The PDK used here is ASAP7 with modified .lib files: the timing, capacitance and power values were changed, while the .lef, .gds and wire RC files are unchanged. All results below are for the modified .lib, and differ from what the original PDK gives.

### src/rtl/timing_counter.sv
// Runtime-programmable up/down timing counter for the display sync chain.
// Produces terminal-count trigger, post-wrap pulse and a registered compare window.
module timing_counter #(
    parameter int SIZE         = 10,
    parameter int DEFAULT_MAX  = 799,
    parameter int INIT_VALUE   = DEFAULT_MAX,
    parameter int WIN_POLARITY = 1
) (
    input  logic            CLK,
    input  logic            RESET_N,
    input  logic            ENABLE,
    input  logic            CLEAR,
    input  logic            DOWN,
    input  logic            LOAD_MAX,
    input  logic [SIZE-1:0] MAX_IN,
    input  logic [SIZE-1:0] WIN_START,
    input  logic [SIZE-1:0] WIN_END,
    output logic [SIZE-1:0] TIME_COUNT,
    output logic            TRIGGER_OUT,
    output logic            WRAP_OUT,
    output logic            WINDOW_OUT,
    output logic [SIZE-1:0] MAX_OUT
);

    localparam logic [SIZE-1:0] RST_MAX   = SIZE'(DEFAULT_MAX);
    localparam logic [SIZE-1:0] RST_COUNT = SIZE'(INIT_VALUE);
    localparam logic            WIN_ACT   = (WIN_POLARITY != 0);

    logic [SIZE-1:0] count_q, count_d;
    logic [SIZE-1:0] max_q, max_d;
    logic            trig_q, trig_d;
    logic            wrap_q, wrap_d;
    logic            win_q, win_d;

    logic [SIZE-1:0] start_val;
    logic [SIZE-1:0] terminal_val;
    logic            at_wrap;
    logic            in_win;

    // Out-of-range counts (after max_r shrank) wrap like the terminal value does.
    always_comb begin
        start_val    = DOWN ? max_q : '0;
        terminal_val = DOWN ? '0 : max_q;
        if (DOWN) begin
            at_wrap = (count_q == '0) || (count_q > max_q);
        end else begin
            at_wrap = (count_q >= max_q);
        end
    end

    always_comb begin
        count_d = count_q;
        wrap_d  = 1'b0;
        if (CLEAR) begin
            count_d = start_val;
        end else if (ENABLE) begin
            wrap_d = at_wrap;
            if (DOWN) begin
                count_d = at_wrap ? max_q : count_q - SIZE'(1);
            end else begin
                count_d = at_wrap ? '0 : count_q + SIZE'(1);
            end
        end
    end

    always_comb begin
        if (WIN_START <= WIN_END) begin
            in_win = (count_d >= WIN_START) && (count_d <= WIN_END);
        end else begin
            in_win = (count_d >= WIN_START) || (count_d <= WIN_END);
        end
    end

    // A wrap landing on the terminal value (max_r = 0) must not look like a trigger.
    always_comb begin
        trig_d = ENABLE && !CLEAR && (count_d == terminal_val) && !wrap_d;
        win_d  = WIN_ACT ^ ~in_win;
        max_d  = LOAD_MAX ? MAX_IN : max_q;
    end

    always_ff @(posedge CLK or negedge RESET_N) begin
        if (!RESET_N) begin
            count_q <= RST_COUNT;
            max_q   <= RST_MAX;
            trig_q  <= 1'b0;
            wrap_q  <= 1'b0;
            win_q   <= ~WIN_ACT;
        end else begin
            count_q <= count_d;
            max_q   <= max_d;
            trig_q  <= trig_d;
            wrap_q  <= wrap_d;
            win_q   <= win_d;
        end
    end

    assign TIME_COUNT  = count_q;
    assign TRIGGER_OUT = trig_q;
    assign WRAP_OUT    = wrap_q;
    assign WINDOW_OUT  = win_q;
    assign MAX_OUT     = max_q;

endmodule
### config.mk
export PLATFORM = asap7
export DESIGN_NAME = timing_counter
export DESIGN_NICKNAME = d
export VERILOG_FILES = /design/src/rtl/timing_counter.sv
export SDC_FILE = /design/constraint.sdc
export NUM_CORES = 1
export LEC_CHECK = 0
export ABC_AREA = 0
export BC_NLDM_LIB_FILES = /design/modified/asap7sc7p5t_AO_RVT_FF_nldm_211120.lib /design/modified/asap7sc7p5t_INVBUF_RVT_FF_nldm_220122.lib /design/modified/asap7sc7p5t_OA_RVT_FF_nldm_211120.lib /design/modified/asap7sc7p5t_SIMPLE_RVT_FF_nldm_211120.lib /design/modified/asap7sc7p5t_SEQ_RVT_FF_nldm_220123.lib
export BUFFER_PORTS_ARGS = -buffer_cell BUFx2_ASAP7_75t_R
export CAP_MARGIN = 10
export CORE_UTILIZATION = 59
export CORNER = BC
export DETAILED_ROUTE_END_ITERATION = 6
export PLACE_DENSITY = 0.84
export SLEW_MARGIN = 20
export SYNTH_ARGS = -nofsm -noshare
export SYNTH_HDL_FRONTEND = slang
export SYNTH_SLANG_ARGS = --single-unit
### constraint.sdc
# times in ps, capacitances in fF
create_clock -name CLK -period 820 [get_ports CLK]
set_clock_uncertainty 20 [all_clocks]
set_input_delay 164 -clock CLK [delete_from_list [all_inputs] [get_ports CLK]]
set_output_delay 164 -clock CLK [all_outputs]
set_load 2 [all_outputs]
### asap7_excerpts/config.mk
# From asap7/config.mk (excerpt)
# The design's config.mk overrides what is set with ?=.
export DONT_USE_CELLS          = *x1p*_ASAP7* *xp*_ASAP7*
export DONT_USE_CELLS          += SDF* ICG*
export IO_PLACER_H             ?= M4
export IO_PLACER_V             ?= M5
export PLACE_DENSITY ?= 0.60
export MIN_ROUTING_LAYER       ?= M2
export MIN_CLK_ROUTING_LAYER   ?= M4
export MAX_ROUTING_LAYER       ?= M7
### asap7_excerpts/tech.lef
# From asap7/lef/asap7_tech_1x_201209.lef (excerpt)
LAYER M2
  TYPE ROUTING ;
  DIRECTION HORIZONTAL ;
  WIDTH 0.018 ;
  PITCH 0.045 0.036 ;
END M2
LAYER M3
  TYPE ROUTING ;
  DIRECTION VERTICAL ;
  PITCH 0.036 ;
  WIDTH 0.018 ;
END M3
LAYER M4
  TYPE ROUTING ;
  DIRECTION HORIZONTAL ;
  PITCH 0.048 ;
  WIDTH 0.024 ;
END M4
LAYER M5
  TYPE ROUTING ;
  DIRECTION VERTICAL ;
  PITCH 0.048 ;
  WIDTH 0.024 ;
END M5
LAYER M6
  TYPE ROUTING ;
  DIRECTION HORIZONTAL ;
  PITCH 0.064 ;
  WIDTH 0.032 ;
END M6
LAYER M7
  TYPE ROUTING ;
  DIRECTION VERTICAL ;
  PITCH 0.064 ;
  WIDTH 0.032 ;
  TYPE ROUTING ;
  DIRECTION VERTICAL ;
END M7
# From asap7/lef/asap7sc7p5t_28_R_1x_220121a.lef (excerpt)
SITE asap7sc7p5t
  CLASS CORE ;
  SIZE 0.054 BY 0.270 ;
END asap7sc7p5t
### asap7_excerpts/setRC.tcl
# From asap7/setRC.tcl (excerpt)
# kohm/um and fF/um, for estimates until the routed wires are extracted.
set_layer_rc -layer M2 -resistance 4.62311E-02 -capacitance 1.84542E-01
set_layer_rc -layer M3 -resistance 3.63251E-02 -capacitance 1.53955E-01
set_layer_rc -layer M4 -resistance 2.03083E-02 -capacitance 1.89434E-01
set_layer_rc -layer M5 -resistance 1.93005E-02 -capacitance 1.71593E-01
set_layer_rc -layer M6 -resistance 1.18619E-02 -capacitance 1.76146E-01
set_layer_rc -layer M7 -resistance 1.25311E-02 -capacitance 1.47030E-01
set_wire_rc -signal -resistance 3.23151E-02 -capacitance 1.73323E-01
set_wire_rc -clock -resistance 5.13971E-02 -capacitance 1.44549E-01
### asap7_excerpts/modified/cells.lib
/* modified .lib: these are not the original PDK's values */
/* Excerpt of the modified library that the flow read. Cells: for some kinds of gate, the type with
   the most instances after synthesis of run 1. It also covers part of the worst setup path after
   synthesis of run 1. Delay tables are given for some arcs of that path, cut to the rows and
   columns near its slews and loads. Where several tables fit an arc's edges, the slowest sets its
   delay; tables that set no delay on this path are left out. Further tables are examples, with
   their first few index points only. Units and nominal conditions, the same in each file, are given
   once. Other cells, attributes and tables are omitted. */
/* /design/modified/asap7sc7p5t_AO_RVT_FF_nldm_211120.lib (modified) */
library (asap7sc7p5t_AO_RVT_FF_nldm_211120) {
  delay_model : table_lookup;
  capacitive_load_unit (1,ff);
  leakage_power_unit : "1pW";
  time_unit : "1ps";
  voltage_unit : "1V";
  nom_voltage : 0.77;
  lu_table_template (delay_template_7x7_x1) {
    variable_1 : input_net_transition;
    variable_2 : total_output_net_capacitance;
  }
  cell (AO21x1_ASAP7_75t_R) {
    area : 0.08748;
    leakage_power () {
      value : 120.562;
    }
    pin (Y) {
      direction : output;
      function : "(A1 * A2) + (B)";
    }
    pin (A1) {
      direction : input;
      capacitance : 0.514607;
    }
    pin (A2) {
      direction : input;
      capacitance : 0.526364;
    }
    pin (B) {
      direction : input;
      capacitance : 0.526604;
    }
  }
  cell (AO221x1_ASAP7_75t_R) {
    area : 0.1458;
    pin (Y) {
      direction : output;
      function : "(A1 * A2) + (B1 * B2) + (C)";
      timing () {
        related_pin : "C";
        timing_sense : positive_unate;
        timing_type : combinational;
        when : "(A1 * !A2 * B1 * !B2)";
        cell_fall (delay_template_7x7_x1) {
          index_1 ("5, 10, 20");
          index_2 ("0.72, 1.44");
          values ( \
            "27.6916, 31.0783", \
            "29.1761, 32.5751", \
            "32.1633, 35.5526" \
          );
        }
      }
    }
    pin (A1) {
      direction : input;
      capacitance : 0.43525;
    }
    pin (A2) {
      direction : input;
      capacitance : 0.406876;
    }
    pin (B1) {
      direction : input;
      capacitance : 0.473461;
    }
    pin (B2) {
      direction : input;
      capacitance : 0.446196;
    }
    pin (C) {
      direction : input;
      capacitance : 0.443562;
    }
  }
}
/* /design/modified/asap7sc7p5t_INVBUF_RVT_FF_nldm_220122.lib (modified) */
library (asap7sc7p5t_INVBUF_RVT_FF_nldm_211120) {
  lu_table_template (delay_template_7x7_x1) {
    variable_1 : input_net_transition;
    variable_2 : total_output_net_capacitance;
  }
  cell (BUFx2_ASAP7_75t_R) {
    area : 0.0729;
    leakage_power () {
      value : 111.333;
    }
    pin (Y) {
      direction : output;
      function : "A";
      timing () {
        related_pin : "A";
        timing_sense : positive_unate;
        timing_type : combinational;
        cell_rise (delay_template_7x7_x1) {
          index_1 ("5, 10, 20");
          index_2 ("1.44, 2.88");
          values ( \
            "18.8645, 22.2643", \
            "21.1312, 24.5224", \
            "25.1483, 28.5183" \
          );
        }
      }
    }
    pin (A) {
      direction : input;
      capacitance : 0.54819;
    }
  }
  cell (INVx1_ASAP7_75t_R) {
    area : 0.04374;
    leakage_power () {
      value : 51.5336;
    }
    pin (Y) {
      direction : output;
      function : "!A";
      timing () {
        related_pin : "A";
        timing_sense : negative_unate;
        timing_type : combinational;
        cell_fall (delay_template_7x7_x1) {
          index_1 ("5, 10, 20");
          index_2 ("2.88, 5.76");
          values ( \
            "13.913, 23.4509", \
            "16.2587, 25.7037", \
            "20.5332, 30.3864" \
          );
        }
      }
    }
    pin (A) {
      direction : input;
      capacitance : 0.587996;
    }
  }
}
/* /design/modified/asap7sc7p5t_OA_RVT_FF_nldm_211120.lib (modified) */
library (asap7sc7p5t_OA_RVT_FF_nldm_211120) {
  lu_table_template (delay_template_7x7_x1) {
    variable_1 : input_net_transition;
    variable_2 : total_output_net_capacitance;
  }
  power_lut_template (power_template_7x7_x1) {
    variable_1 : input_transition_time;
    variable_2 : total_output_net_capacitance;
  }
  cell (OA211x2_ASAP7_75t_R) {
    area : 0.11664;
    pin (Y) {
      direction : output;
      function : "(A1 * B * C) + (A2 * B * C)";
      timing () {
        related_pin : "B";
        timing_sense : positive_unate;
        timing_type : combinational;
        when : "(A1 * A2 * C)";
        cell_fall (delay_template_7x7_x1) {
          index_1 ("5, 10");
          index_2 ("1.44, 2.88");
          values ( \
            "40.402, 44.9507", \
            "42.9041, 47.4476" \
          );
        }
      }
    }
    pin (A1) {
      direction : input;
      capacitance : 0.622341;
    }
    pin (A2) {
      direction : input;
      capacitance : 0.655982;
    }
    pin (B) {
      direction : input;
      capacitance : 0.50257;
    }
    pin (C) {
      direction : input;
      capacitance : 0.51435;
    }
  }
  cell (OA21x2_ASAP7_75t_R) {
    area : 0.10206;
    leakage_power () {
      value : 176.406;
    }
    pin (Y) {
      direction : output;
      function : "(A1 * B) + (A2 * B)";
      internal_power () {
        related_pin : "B";
        when : "(!A1 * A2)";
        rise_power (power_template_7x7_x1) {
          index_1 ("5, 10");
          index_2 ("1.44, 2.88");
          values ( \
            "0.333861, 0.349311", \
            "0.324789, 0.339214" \
          );
        }
      }
    }
    pin (A1) {
      direction : input;
      capacitance : 0.711111;
    }
    pin (A2) {
      direction : input;
      capacitance : 0.745763;
    }
    pin (B) {
      direction : input;
      capacitance : 0.731769;
    }
  }
}
/* /design/modified/asap7sc7p5t_SIMPLE_RVT_FF_nldm_211120.lib (modified) */
library (asap7sc7p5t_SIMPLE_RVT_FF_nldm_250407) {
  lu_table_template (delay_template_7x7) {
    variable_1 : input_net_transition;
    variable_2 : total_output_net_capacitance;
  }
  power_lut_template (power_template_7x7) {
    variable_1 : input_transition_time;
    variable_2 : total_output_net_capacitance;
  }
  cell (AND3x1_ASAP7_75t_R) {
    area : 0.08748;
    cell_leakage_power : 90.92;
    leakage_power () {
      value : 90.92;
    }
    pin (Y) {
      direction : output;
      function : "(A * B * C)";
      timing () {
        related_pin : "C";
        timing_sense : positive_unate;
        timing_type : combinational;
        cell_fall (delay_template_7x7) {
          index_1 ("5, 10, 20, 40");
          index_2 ("0.72, 1.44");
          values ( \
            "13.0205, 15.2476", \
            "14.9371, 17.1612", \
            "18.211, 20.472", \
            "22.8104, 25.1532" \
          );
        }
      }
    }
    pin (A) {
      direction : input;
      capacitance : 0.764387;
    }
    pin (B) {
      direction : input;
      capacitance : 0.716563;
    }
    pin (C) {
      direction : input;
      capacitance : 0.755138;
    }
  }
  cell (MAJx2_ASAP7_75t_R) {
    area : 0.13122;
    cell_leakage_power : 221.08;
    leakage_power () {
      value : 221.08;
    }
    pin (Y) {
      direction : output;
      function : "(A * B) + (A * C) + (B * C)";
      timing () {
        related_pin : "A";
        timing_sense : positive_unate;
        timing_type : combinational;
        when : "(B * !C)";
        cell_fall (delay_template_7x7) {
          index_1 ("10, 20");
          index_2 ("1.44, 2.88");
          values ( \
            "31.1356, 35.0501", \
            "35.838, 39.7288" \
          );
        }
      }
    }
    pin (A) {
      direction : input;
      capacitance : 0.627085;
    }
    pin (B) {
      direction : input;
      capacitance : 1.18816;
    }
    pin (C) {
      direction : input;
      capacitance : 1.02321;
    }
  }
  cell (NAND2x1_ASAP7_75t_R) {
    area : 0.08748;
    cell_leakage_power : 113.185;
    leakage_power () {
      value : 113.185;
    }
    pin (Y) {
      direction : output;
      function : "(!A) + (!B)";
      timing () {
        related_pin : "A";
        timing_sense : negative_unate;
        timing_type : combinational;
        cell_rise (delay_template_7x7) {
          index_1 ("5, 10");
          index_2 ("0.72, 1.44");
          values ( \
            "8.84063, 11.1232", \
            "10.7091, 13.0053" \
          );
        }
      }
    }
    pin (A) {
      direction : input;
      capacitance : 1.35951;
    }
    pin (B) {
      direction : input;
      capacitance : 1.36149;
    }
  }
  cell (NOR2x1_ASAP7_75t_R) {
    area : 0.08748;
    cell_leakage_power : 62.8459;
    leakage_power () {
      value : 62.8459;
    }
    pin (Y) {
      direction : output;
      function : "(!A * !B)";
      timing () {
        related_pin : "A";
        timing_sense : negative_unate;
        timing_type : combinational;
        cell_rise (delay_template_7x7) {
          index_1 ("10, 20");
          index_2 ("0.72, 1.44, 2.88");
          values ( \
            "12.713, 15.8093, 21.7073", \
            "15.2069, 18.8986, 25.4522" \
          );
        }
      }
    }
    pin (A) {
      direction : input;
      capacitance : 1.30733;
    }
    pin (B) {
      direction : input;
      capacitance : 1.32503;
    }
  }
  cell (OR3x1_ASAP7_75t_R) {
    area : 0.08748;
    cell_leakage_power : 84.4558;
    leakage_power () {
      value : 84.4558;
    }
    pin (Y) {
      direction : output;
      function : "(A) + (B) + (C)";
    }
    pin (A) {
      direction : input;
      capacitance : 0.738675;
    }
    pin (B) {
      direction : input;
      capacitance : 0.692901;
    }
    pin (C) {
      direction : input;
      capacitance : 0.730283;
    }
  }
  cell (OR4x1_ASAP7_75t_R) {
    area : 0.10206;
    pin (Y) {
      direction : output;
      function : "(A) + (B) + (C) + (D)";
      timing () {
        related_pin : "D";
        timing_sense : positive_unate;
        timing_type : combinational;
        cell_fall (delay_template_7x7) {
          index_1 ("10, 20, 40");
          index_2 ("0.72, 1.44");
          values ( \
            "45.714, 50.7175", \
            "48.3348, 53.3521", \
            "52.47, 57.5938" \
          );
        }
      }
    }
    pin (A) {
      direction : input;
      capacitance : 0.742331;
    }
    pin (B) {
      direction : input;
      capacitance : 0.693419;
    }
    pin (C) {
      direction : input;
      capacitance : 0.691937;
    }
    pin (D) {
      direction : input;
      capacitance : 0.712401;
    }
  }
  cell (TIEHIx1_ASAP7_75t_R) {
    area : 0.04374;
    cell_leakage_power : 1.88536;
    leakage_power () {
      value : 1.88536;
    }
    pin (H) {
      direction : output;
      function : "1";
    }
  }
  cell (XNOR2x1_ASAP7_75t_R) {
    area : 0.17496;
    pin (Y) {
      direction : output;
      function : "(A * B) + (!A * !B)";
      timing () {
        related_pin : "B";
        timing_sense : positive_unate;
        timing_type : combinational;
        when : "A";
        cell_fall (delay_template_7x7) {
          index_1 ("10, 20");
          index_2 ("1.44, 2.88");
          values ( \
            "27.2338, 32.5483", \
            "32.2177, 37.5347" \
          );
        }
      }
    }
    pin (A) {
      direction : input;
      capacitance : 1.42904;
    }
    pin (B) {
      direction : input;
      capacitance : 1.44435;
    }
  }
  cell (XNOR2x2_ASAP7_75t_R) {
    area : 0.16038;
    cell_leakage_power : 291.75;
    leakage_power () {
      value : 291.75;
    }
    pin (Y) {
      direction : output;
      function : "(A * B) + (!A * !B)";
      internal_power () {
        related_pin : "B";
        rise_power (power_template_7x7) {
          index_1 ("5, 10, 20");
          index_2 ("1.44, 2.88");
          values ( \
            "1.51189, 1.53575", \
            "1.49744, 1.51988", \
            "1.48869, 1.51157" \
          );
        }
      }
    }
    pin (A) {
      direction : input;
      capacitance : 0.919904;
    }
    pin (B) {
      direction : input;
      capacitance : 0.862189;
    }
  }
}
/* /design/modified/asap7sc7p5t_SEQ_RVT_FF_nldm_220123.lib (modified) */
library (asap7sc7p5t_SEQ_RVT_FF_nldm_220123) {
  lu_table_template (delay_template_7x7) {
    variable_1 : input_net_transition;
    variable_2 : total_output_net_capacitance;
  }
  power_lut_template (passive_power_template_7x1) {
    variable_1 : input_transition_time;
  }
  cell (DFFASRHQNx1_ASAP7_75t_R) {
    area : 0.37908;
    leakage_power () {
      value : 276.473;
    }
    pin (QN) {
      direction : output;
      function : "IQN";
      timing () {
        related_pin : "CLK";
        timing_sense : non_unate;
        timing_type : rising_edge;
        cell_rise (delay_template_7x7) {
          index_1 ("5, 10, 20");
          index_2 ("0.72, 1.44, 2.88");
          values ( \
            "66.8685, 73.2612, 83.8128", \
            "69.6108, 76.0218, 86.5785", \
            "74.5119, 80.9237, 91.4794" \
          );
        }
      }
    }
    pin (CLK) {
      direction : input;
      capacitance : 0.583656;
      internal_power () {
        when : "(!D * !RESETN * !SETN * !QN)";
        rise_power (passive_power_template_7x1) {
          index_1 ("5, 10");
          values ( \
            "0.30105, 0.296694" \
          );
        }
      }
    }
    pin (D) {
      direction : input;
      capacitance : 0.723178;
    }
    pin (RESETN) {
      direction : input;
      capacitance : 0.931374;
    }
    pin (SETN) {
      direction : input;
      capacitance : 1.35077;
    }
    ff (IQN,IQNN) {
      clear : "!SETN";
      clocked_on : "CLK";
      next_state : "!D";
      preset : "!RESETN";
    }
  }
}
(results with the modified .lib)
# Cells and area after synthesis of run 1, for the excerpt's cell types
# cell_type n total_area_um2
set synth_cells_by_type {}
lappend synth_cells_by_type {INVx1 50 2.187}
lappend synth_cells_by_type {AO21x1 30 2.624}
lappend synth_cells_by_type {OA21x2 29 2.960}
lappend synth_cells_by_type {XNOR2x2 26 4.170}
lappend synth_cells_by_type {DFFASRHQNx1 23 8.719}
lappend synth_cells_by_type {NAND2x1 23 2.012}
lappend synth_cells_by_type {NOR2x1 22 1.925}
lappend synth_cells_by_type {BUFx2 18 1.312}
lappend synth_cells_by_type {AND3x1 14 1.225}
lappend synth_cells_by_type {OR3x1 14 1.225}
lappend synth_cells_by_type {AO221x1 12 1.750}
lappend synth_cells_by_type {MAJx2 12 1.575}
lappend synth_cells_by_type {OR4x1 11 1.123}
lappend synth_cells_by_type {OA211x2 6 0.700}
lappend synth_cells_by_type {XNOR2x1 2 0.350}
lappend synth_cells_by_type {TIEHIx1 1 0.044}
lappend synth_cells_by_type {{other types (28)} 112 14.478}
lappend synth_cells_by_type {total 405 48.376}

# Worst setup path after synthesis of run 1, arc by arc
# No wires, ideal clock.
dict set report synth_path_start {
  path_type {input -> register}
  port_arrival_ps 164.0
}
# cell_type pins edge_in_out input_transition_ps fanout load_cap_fF cell_delay_ps
set synth_path_arcs {}
lappend synth_path_arcs {INVx1 A->Y rise->fall 0.0 6 5.15 19.2}
lappend synth_path_arcs {AOI21x1 B->Y fall->rise 37.4 6 5.18 38.5}
lappend synth_path_arcs {OAI21x1 B->Y rise->fall 52.9 2 1.26 24.1}
lappend synth_path_arcs {OR3x1 C->Y fall->fall 29.7 1 0.51 39.7}
lappend synth_path_arcs {OA211x2 C->Y fall->fall 14.1 1 1.31 47.0}
lappend synth_path_arcs {NOR2x1 A->Y fall->rise 17.3 1 0.52 13.6}
lappend synth_path_arcs {AO21x2 B->Y rise->rise 14.5 4 5.56 27.2}
lappend synth_path_arcs {INVx6 A->Y rise->fall 27.0 5 4.87 12.1}
lappend synth_path_arcs {XNOR2x1 B->Y fall->fall 14.7 3 2.75 34.4}
lappend synth_path_arcs {OR4x1 D->Y fall->fall 32.0 1 0.74 51.0}
lappend synth_path_arcs {AND3x1 C->Y fall->fall 17.8 2 0.93 18.2}
lappend synth_path_arcs {OA211x2 B->Y fall->fall 8.4 1 0.44 39.0}
lappend synth_path_arcs {AO221x1 C->Y fall->fall 13.8 1 0.63 29.9}
lappend synth_path_arcs {MAJx2 A->Y fall->fall 11.1 1 0.72 29.7}
dict set report synth_path_end {
  arrival_ps 587.4
  t_required_ps 788.5
  slack_ps 201.1
}

(results with the modified .lib)
==> results of run 1 <==
==> power groups by stage <==
stage / clock (mW) / sequential (mW) / combinational [mW]
3_3_place_gp: 0 / 0.0538 / 0.217
2_1_floorplan: 0 / 0.0424 / 0.206
4_1_cts: 0.0224 / 0.0531 / 0.220
3_5_place_dp: 0 / 0.0538 / 0.219
5_1_grt: 0.0242 / 0.0540 / 0.228
6_report: 0.0229 / 0.0535 / 0.222
==> cell families after synthesis <==
kind of cell / synth area share
and+or+nand+nor: 0.225
buffers and inverters: 0.108
other: 0.000904
AOI/OAI and AO/OA: 0.336
xor gates and xnor gates: 0.117
adders and majority gates: 0.0325
DFF: 0.180
==> metrics by stage <==
stage / utilization / area [µm²]
floorplan: - / 49.3
global placement: 0.663 / 53.3
detailed placement: 0.663 / 53.3
CTS: 0.667 / 53.6
global route: 0.667 / 53.6
finish: 0.667 / 53.6
==> worst max-delay path by stage <==
stage	from	to	cells after the start
5_1_grt	TIME_COUNT[5]	WINDOW_OUT	14
6_report	TIME_COUNT[1]	WINDOW_OUT	12
4_1_cts	TIME_COUNT[5]	WINDOW_OUT	14
2_1_floorplan	DOWN	WINDOW_OUT	14
3_3_place_gp	DOWN	WINDOW_OUT	16
3_5_place_dp	DOWN	WINDOW_OUT	16
==> cells in the final DEF, fill, tap and decap left out, types with 3 or more instances in the layout <==
master       Yosys  final
AO211x2          5      5
AND4x1           7      7
AOI22x1          3      3
OAI22x1          4      4
AO21x1          30     30
AO22x1           6      6
OA21x2          29     29
AO32x1           3      3
AOI21x1          5      5
AO221x1         12     12
XNOR2x2         26     26
OR2x2            4      4
INVx2            5      5
TIEHIx1          1     23
OAI21x1          9      9
AOI221x1         3      3
MAJx2           12     12
NAND2x1         23     23
OA211x2          6      6
BUFx2           18     61
OR3x1           14     14
AND2x2          13     13
OA22x2           3      3
BUFx3            6      5
AOI211x1         7      7
OR4x1           11     11
AND3x1          14     14
DFFASRHQNx1     23     23
AND5x1           4      4
XOR2x2           7      7
INVx1           50     50
NOR2x1          22     22
==> state kept, by name (all words and copies together) (netlist names) <==
register / count
TIME_COUNT: 10
MAX_OUT: 10
TRIGGER_OUT: 1
WINDOW_OUT: 1
WRAP_OUT: 1
==> critical path: stages, from the launching register on <==
cell and delay [ps]:
DFFASRHQNx1 134, OR4x2 87, OR3x1 57, XNOR2x1 37, AND2x2 24, OR4x1 45, AO221x1 44, INVx1 38
XNOR2x2 51, OR4x1 52, AOI21x1 16, AO21x1 24, MAJx2 32
==> final cells by class <==
| cell class | count | area [µm²] | share of cell area |
|---|---|---|---|
| inverter | 56 | 2.60 | 0.0484 |
| tie | 23 | 1.01 | 0.0188 |
| multi-input combinational | 295 | 34.4 | 0.642 |
| timing repair buffer | 63 | 4.67 | 0.0871 |
| tap | 66 | 1.92 | 0.0359 |
| clock inverter | 1 | 0.0729 | 0.00136 |
| clock buffer | 3 | 0.219 | 0.00408 |
| sequential | 23 | 8.72 | 0.163 |
==> per-layer routing <==
layer / vias to the layer above / global-route usage
M1: 1523 / -
M2: 2246 / 0.276
M3: 399 / 0.249
M4: 50 / 0.0207
M5: 0 / 0.0242
M6: 0 / 0
M7: - / 0
==> out/metrics.csv, run 1 <==
metric;value;unit
run status;finished, final reports clean;
CP Class;flop to flop;
static leakage;44.7;nW
max-slew violations;0;
largest net degree at the start of global routing;24;
clock tree buffer depth;2;
period utilization;0.839;
Core Box Area;80.4;µm²
DR WL M4;164;µm
Rows;33;
Post-Syn Area;48.4;µm²
Die Ht;11.1;µm
RSZ-0062 raised after global routing;false;
Area contributors post-synth;DFFASRHQNx1 (18%), XNOR2x2 (8.6%), OA21x2 (6.1%), AO21x1 (5.4%), INVx1 (4.5%);
reg2reg start;TIME_COUNT[1];
die area;122;µm²
worst vdd ir;1.09;mV
wire length per cell;2.25;µm
ys async rst share;1.00;
Gate Count Post-Synth;405;
Post-CTS Setup Inserts;0;
Overflow after GRT;0;
Syn. warnings;1;
Placed Cells;526;
Power, Total;0.298;mW
share of cells above drive strength 1;0.403;
Setup crit start kind;flop;
Worst-path clk slew;55;ps
clk root buf;BUFx2;
DRC Markers;0;
#FFs+latches synth;23;
clock latency on the worst-skew pair;60;ps
share of the synthesized area in the top cell type;0.180;
worst flop-to-flop path endpoint;WINDOW_OUT;
Worst Path Required;839;ps
hold buffer count at cts;0;
list of most frequent post-synthesis cells;INVx1 (50), AO21x1 (30), OA21x2 (29);
Layout Cells excl Fill;530;
Worst-Margin Slew;156;ps
DRT iter0 DRCs;148;
Filler cells;455;
Post-Route WL;1190;µm
die width;11.1;µm
Final WS setup;132;ps
FF-to-FF setup slack;132;ps
area leader, netlist;DFFASRHQNx1;
P_sw;0.130;mW
internal power;0.168;mW
GP Congestion;0.603;
Initial Util;0.602;
Seq pwr share;0.179;
register area share after synthesis;0.180;
sw frac;0.437;
Worst EP arrival;707;ps
HP Class;input pin to asynchronous set/reset pin;
Total GRT Usage;0.118;
Top Metal Used;M5;
first-pass GRT wire length;1880;µm
worst-path maximum fanout;9;
number of global-route vias before repair;3797;
Max-slew headroom;0.513;
CTS tree;built;
n_diodes;0;
min Tclk post-route;688;ps
Nets;501;
DR WL M3;589;µm
Final TNS setup;0;ps
final setup vio count;0;
Distinct cells, synth;44;
fmax;1.45;GHz
PD cells;5560;nW/µm²
clock network fraction of total power;0.077;
syn_area_per_cell;0.119;µm²
Comb power frac;0.744;
Reg2Reg Depth;12;
crit end category;flop;
PortBufs;58;
drt pass-1 iters;4;
post-route ant nets;0;
final hold vios;0;
hpwl dp;945;µm
Via density;7.96;
Routed M2 length;403;µm
max-cap check violation count;0;
P&R area growth vs syn;10.8;%
H-tree depth;1;
CTS buffer count;3;
setup slack after placement;105;ps
via count;4218;
post-cts repair resize count;0;
Min Hold Slack;80.5;ps
most common cell in the netlist;INVx1;
IO Pins;59;
predominant post-synthesis flop cell;DFFASRHQNx1;
clk sink count;23;
(Power assumes the default switching activity.)
==> inputs of run 2 (changes only) <==
--- a/config.mk
+++ b/config.mk
@@ -5,14 +5,14 @@
 export SDC_FILE = /design/constraint.sdc
 export NUM_CORES = 1
 export LEC_CHECK = 0
-export ABC_AREA = 0
+export ABC_AREA = 1
 export BC_NLDM_LIB_FILES = /design/modified/asap7sc7p5t_AO_RVT_FF_nldm_211120.lib /design/modified/asap7sc7p5t_INVBUF_RVT_FF_nldm_220122.lib /design/modified/asap7sc7p5t_OA_RVT_FF_nldm_211120.lib /design/modified/asap7sc7p5t_SIMPLE_RVT_FF_nldm_211120.lib /design/modified/asap7sc7p5t_SEQ_RVT_FF_nldm_220123.lib
 export BUFFER_PORTS_ARGS = -buffer_cell BUFx2_ASAP7_75t_R
 export CAP_MARGIN = 10
-export CORE_UTILIZATION = 59
+export CORE_UTILIZATION = 54
 export CORNER = BC
 export DETAILED_ROUTE_END_ITERATION = 6
-export PLACE_DENSITY = 0.84
+export PLACE_DENSITY = 0.8
 export SLEW_MARGIN = 20
 export SYNTH_ARGS = -nofsm -noshare
 export SYNTH_HDL_FRONTEND = slang
==> constraint.sdc (replaced) <==
# times in ps, capacitances in fF
create_clock -name CLK -period 620 [get_ports CLK]
set_clock_uncertainty 20 [all_clocks]
set_input_delay 124 -clock CLK [delete_from_list [all_inputs] [get_ports CLK]]
set_output_delay 124 -clock CLK [all_outputs]
set_load 2 [all_outputs]
(results with the modified .lib)
==> run 2 against run 1 <==
Effect of this change:
- sequential share of layout area fell by 1.4 points
- final cell count rose by 18%
- core utilization fell by 5.7 points
- area after synthesis rose by 10%
- hold slack got worse by 42 ps
- routed wire length fell by 6.6%
- largest power group unchanged
- highest routed layer unchanged
==> out/metrics.csv, run 2 <==
metric;value;unit;change
hpwl dp;929;µm;-1.7%
Post-Syn Area;53.4;µm²;+10%
period utilization;0.967;;+0.129
Setup crit start kind;flop;;
Final TNS setup;0;ps;unchanged
final setup vio count;0;;unchanged
Layout Cells excl Fill;626;;+18%
DRT iter0 DRCs;61;;-59%
Nets;591;;+18%
H-tree depth;1;;unchanged
min Tclk post-route;600;ps;-87.9 ps
max-cap check violation count;0;;unchanged
clock latency on the worst-skew pair;62;ps;+2 ps
Placed Cells;620;;+18%
Overflow after GRT;0;;unchanged
die area;143;µm²;+17%
HP Class;input pin to flop;;
Worst Path Required;636;ps;-203 ps
IO Pins;59;;unchanged
DR WL M3;568;µm;-3.6%
share of cells above drive strength 1;0.301;;-0.102
hold buffer count at cts;0;;unchanged
Final WS setup;20.3;ps;-112 ps
ys async rst share;1.00;;unchanged
most common cell in the netlist;NAND2x1;;
Power, Total;0.282;mW;-5.5%
final hold vios;0;;unchanged
Worst-Margin Slew;160;ps;+3.96 ps
Reg2Reg Depth;19;;+7
register area share after synthesis;0.163;;-0.0169
wire length per cell;1.78;µm;-21%
Setup crit end;WINDOW_OUT;;
CP Class;flop to flop;;
post-route ant nets;0;;unchanged
Via density;6.67;;-16%
P&R area growth vs syn;9.69;%;
Total GRT Usage;0.0990;;-0.0190
die width;11.9;µm;+8.0%
worst-path maximum fanout;8;;-1
CTS tree;built;;
RSZ-0062 raised after global routing;false;;
clock tree buffer depth;2;;unchanged
area leader, netlist;DFFASRHQNx1;;
worst flop-to-flop path endpoint;WINDOW_OUT;;
clk root buf;BUFx2;;
Worst-path clk slew;61;ps;+6 ps
Distinct cells, synth;43;;-2.3%
via count;4176;;-1.0%
first-pass GRT wire length;1840;µm;-2.3%
Post-Route WL;1120;µm;-6.6%
most common cell after layout, fill and taps aside;NAND2x1;;
largest net degree at the start of global routing;24;;unchanged
clk sink count;23;;unchanged
DR WL M4;116;µm;-29%
list of most frequent post-synthesis cells;NAND2x1 (89), INVx1 (68), AOI21x1 (66);;
Rows;36;;+9.1%
Gate Count Post-Synth;491;;+21%
final core occ;0.610;;-0.0573
Max-slew headroom;0.501;;-0.0124
FF-to-FF setup slack;20;ps;-112 ps
setup slack after placement;41.1;ps;-63.5 ps
Syn. warnings;1;;unchanged
max-slew violations;0;;unchanged
worst vdd ir;1.80;mV;+65%
number of global-route vias before repair;3986;;+5.0%
predominant post-synthesis flop cell;DFFASRHQNx1;;
Routed M2 length;401;µm;-0.50%
CTS buffer count;3;;unchanged
static leakage;49.0;nW;+9.6%
post-cts repair resize count;0;;unchanged
Worst EP arrival;616;ps;-91 ps
GP Congestion;0.576;;-4.5%
Area contributors post-synth;DFFASRHQNx1 (16%), NAND2x1 (15%), AOI21x1 (14%), INVx1 (5.6%), AND2x2 (4.9%);;
syn_area_per_cell;0.109;µm²;-9.0%
reg2reg start;TIME_COUNT[5];;
share of the synthesized area in the top cell type;0.163;;-0.0169
DRC Markers;0;;unchanged
fmax;1.67;GHz;+15%
#FFs+latches synth;23;;unchanged
Die Ht;11.9;µm;+8.0%
PD cells;4810;nW/µm²;-14%
most frequent cells in the layout;NAND2x1 (89), INVx1 (68), AOI21x1 (66);;
n_diodes;0;;unchanged
run status;finished, final reports clean;;
crit end category;flop;;
Initial Util;0.556;;-0.0462
PortBufs;58;;unchanged
Core Box Area;96.1;µm²;+20%
CP startpoint;TIME_COUNT[5];;
Worst Min Path Start;MAX_IN[3];;
Filler cells;548;;+20%
drt pass-1 iters;4;;unchanged
run 2: changes by cell type after synthesis, sizes merged, moves of 6 or more:
cell,previous run,this run
INV,56,95
OA21,29,6
AND2,13,33
NAND2,23,92
NOR2,22,31
AO221,12,0
MAJ,12,2
AOI22,3,13
XNOR2,28,4
AOI21,5,66
OR3,15,0
OR4,13,1
NAND3,0,6
run 2: how the worst min path moves through the flow:
| stage | depth (start not counted) | to |
|---|---|---|
| 6_report | 2 | MAX_OUT[3] |
| 5_1_grt | 2 | MAX_OUT[6] |
| 4_1_cts | 2 | MAX_OUT[3] |
| 3_5_place_dp | 2 | MAX_OUT[0] |
| 3_3_place_gp | 2 | MAX_OUT[0] |
| 2_1_floorplan | 0 | MAX_OUT[0] |
run 2: layout make-up:
class                           count  area (µm²)  area share
Timing Repair Buffer               65        4.90      0.0836
Inverter                           95        5.03      0.0859
Clock buffer                        3       0.219     0.00373
Multi-Input combinational cell    344        36.5       0.623
Tap cell                           72        2.10      0.0358
Sequential cell                    23        8.72       0.149
Clock inverter                      1       0.102     0.00174
Tie cell                           23        1.01      0.0172
run 2: per-stage QoR:
| stage | instance area, µm² | hold slack (ps) |
|---|---|---|
| after global placement | 58.0 | 83.2 |
| final | 58.6 | 38.4 |
| after floorplan | 54.4 | 57.3 |
| after detailed placement | 58.0 | 83.5 |
| after CTS | 58.3 | 39.6 |
| after global routing | 58.6 | 35.1 |
run 2: what timing repair did:
item,4_1_cts,5_1_grt
setup endpoints to repair,0,1
setup buffers,0,2
endpoints found under the hold margin,0,0
run 2: report_power, final:
group          switching (mW)  internal, mW  leakage [nW]
sequential             0.0132        0.0460          3.82
combinational           0.104        0.0857          44.8
clock                  0.0234       0.00912         0.296
run 2: routing by layer:
metal  share of wire  up-vias  global-route usage
M1                 -     1657                   -
M2              0.36     2229               0.233
M3              0.51      251               0.213
M4              0.10       39              0.0167
M5             0.025        0              0.0146
M6                 0        0                   0
M7                 0        -                   0
run 2: cell families (layout without fill, tap and decap cells):
logic type / count (synthesis) / after routing / share of synthesized area
buf+inv: 123 / 164 / 0.152
xor+xnor: 16 / 16 / 0.0483
other cells: 1 / 23 / 0.000819
simple gates: 186 / 186 / 0.326
fa+ha+maj: 2 / 2 / 0.00492
flops: 23 / 23 / 0.163
compound gates: 140 / 140 / 0.304
run 2: critical path, cell delays in order (launching register included):
cell and delay, ps:
DFFASRHQNx1 137, INVx3 29, NAND2x1 21, AOI22x1 14
AND2x2 28, AND3x1 19, AOI21x1 33, INVx5 23
AND2x2 34, NAND2x1 13, AOI21x1 12, INVx1 21
AOI21x1 36, INVx5 25, NAND2x1 11, AOI21x1 23
AND2x4 23, AND3x1 22, AOI21x1 10, AOI21x1 14
==> inputs of run 3 (changes only) <==
--- a/config.mk
+++ b/config.mk
@@ -12,6 +12,7 @@
 export CORE_UTILIZATION = 54
 export CORNER = BC
 export DETAILED_ROUTE_END_ITERATION = 6
+export MAX_ROUTING_LAYER = M5
 export PLACE_DENSITY = 0.8
 export SLEW_MARGIN = 20
 export SYNTH_ARGS = -nofsm -noshare
(results with the modified .lib)
==> run 3 against run 2 <==
Effect of this change:
- final cell count down 0.32%
- largest power group unchanged
- critical path depth up 2
- critical endpoint unchanged
- flip-flop and latch count unchanged
- worst setup slack better by 5.1 ps
==> out/metrics.csv, run 3 (synthesized netlist as in run 2, its figures left out) <==
metric;value;unit;change
n_diodes;0;;unchanged
final hold vios;0;;unchanged
Largest stage delay, worst path;130;ps;-7 ps
number of global-route vias before repair;4012;;+0.65%
crit end category;flop;;
HP Class;input pin to flop;;
largest net degree at the start of global routing;24;;unchanged
max-cap check violation count;0;;unchanged
die area;143;µm²;unchanged
final core occ;0.607;;-0.00273
Setup crit end;WINDOW_OUT;;
most common cell after layout, fill and taps aside;NAND2x1;;
CP top delay family;compound AO/OA/AOI/OAI gates;;
Routed M2 length;394;µm;-1.7%
Rows;36;;unchanged
Nets;589;;-0.34%
RSZ-0062 raised after global routing;false;;
H-tree depth;1;;unchanged
hpwl dp;931;µm;+0.31%
clock tree buffer depth;2;;unchanged
Final TNS setup;0;ps;unchanged
Overflow after GRT;0;;unchanged
die width;11.9;µm;unchanged
DRT iter0 DRCs;78;;+28%
clock latency on the worst-skew pair;59;ps;-3 ps
PD cells;4760;nW/µm²;-0.96%
min Tclk post-route;595;ps;-5.09 ps
drt pass-1 iters;3;;-1
Core Box Area;96.1;µm²;unchanged
worst vdd ir;1.31;mV;-27%
Reg2Reg Depth;21;;+2
CP Class;flop to flop;;
Post-Route WL;1100;µm;-1.2%
worst-path maximum fanout;6;;-2
clk sink count;23;;unchanged
crit-path most repeated cell;AOI21x1;;
DR WL M4;119;µm;+2.6%
first-pass GRT wire length;1830;µm;-0.33%
share of cells above drive strength 1;0.299;;-0.00253
sequence of cells on the critical path;INVx4, AND2x2, AOI21x1, INVx1, AOI21x1, INVx1, AOI21x1, AOI21x1, INVx5, AND2x2, NAND2x1, AOI21x1, INVx1, AOI21x1, INVx5, NAND2x1, AOI21x1, AND2x4, AND3x1, AOI21x1, AOI21x1;;
reg2reg start;TIME_COUNT[8];;
Worst-path clk slew;53;ps;-8 ps
Via density;6.65;;-0.38%
WP buf/inv;6;;+2
wire length per cell;1.77;µm;-0.85%
worst flop-to-flop path endpoint;WINDOW_OUT;;
Crit path depth;21;;+2
fmax;1.68;GHz;+0.86%
Total GRT Usage;0.128;;+0.0292
GP Congestion;0.657;;+14%
Initial Util;0.556;;unchanged
Post-CTS Setup Inserts;0;;unchanged
Die Ht;11.9;µm;unchanged
via count;4147;;-0.69%
CTS buffer count;3;;unchanged
Worst-Margin Slew;160;ps;+0.275 ps
max-slew violations;0;;unchanged
hold buffer count at cts;0;;unchanged
Max-slew headroom;0.500;;-0.000860
post-cts repair resize count;0;;unchanged
CP startpoint;TIME_COUNT[8];;
IO Pins;59;;unchanged
Setup crit start kind;flop;;
Worst EP arrival;611;ps;-5 ps
period utilization;0.959;;-0.00821
DRC Markers;0;;unchanged
most frequent cells in the layout;NAND2x1 (89), INVx1 (68), AOI21x1 (66);;
Top Metal Used;M5;;
DR WL M3;550;µm;-3.2%
Worst path slowest cell;DFFASRHQNx1;;
run status;finished, final reports clean;;
P&R area growth vs syn;9.20;%;
static leakage;48.6;nW;-0.67%
post-route ant nets;0;;unchanged
clk root buf;BUFx2;;
PortBufs;58;;unchanged
Worst Path Required;637;ps;about the same
CTS tree;built;;
final setup vio count;0;;unchanged
FF-to-FF setup slack;25;ps;+5 ps
run 3: per-stage QoR:
stage	std cells	hold slack, ps	total power [mW]	instance area, µm²	setup slack (ps)
global route	624	40.5	0.288	58.3	5.24
floorplan	513	57.3	0.227	54.4	88.0
global placement	620	83.2	0.247	58.0	47.4
finish	624	43.6	0.278	58.3	25.4
detailed placement	620	84.0	0.248	58.0	43.0
CTS	624	42.7	0.278	58.3	27.0
run 3: worst reg2reg max path, stage by stage, from the launching register on:
cell and delay [ps]:
DFFASRHQNx1 130, INVx4 31, AND2x2 22, AOI21x1 9
INVx1 13, AOI21x1 10, INVx1 15, AOI21x1 16
AOI21x1 36, INVx5 24, AND2x2 34, NAND2x1 14
AOI21x1 12, INVx1 21, AOI21x1 36, INVx5 25
NAND2x1 11, AOI21x1 23, AND2x4 23, AND3x1 21
AOI21x1 10, AOI21x1 14
run 3: layout make-up:
type | count | area [µm²]
clock buffers | 3 | 0.219
clock inverters | 1 | 0.0729
tie cells | 23 | 1.01
multi-input cells | 344 | 36.5
inverters | 95 | 5.03
well taps | 72 | 2.10
flip-flops and latches | 23 | 8.72
fillers | 552 | 37.7
repair buffers | 63 | 4.67
run 3: metal layers:
| layer | global-route usage | vias up |
|---|---|---|
| M1 | - | 1653 |
| M2 | 0.229 | 2169 |
| M3 | 0.208 | 286 |
| M4 | 0.0198 | 39 |
| M5 | 0.0188 | 0 |
| M6 | - | 0 |
| M7 | - | - |
run 3: where the power goes:
part	internal, mW	switching (mW)	total, mW
clock network	0.00807	0.0216	0.0297
logic	0.0850	0.103	0.188
registers	0.0458	0.0137	0.0596
run 3: how the worst min path moves through the flow:
| stage | from | to | cells past startpoint |
|---|---|---|---|
| after floorplan | RESET_N | MAX_OUT[0] | 0 |
| after global placement | MAX_OUT[0] | MAX_OUT[0] | 2 |
| after detailed placement | MAX_OUT[0] | MAX_OUT[0] | 2 |
| after CTS | MAX_IN[3] | MAX_OUT[3] | 2 |
| after global routing | MAX_IN[4] | MAX_OUT[4] | 2 |
| final | MAX_IN[2] | MAX_OUT[2] | 2 |
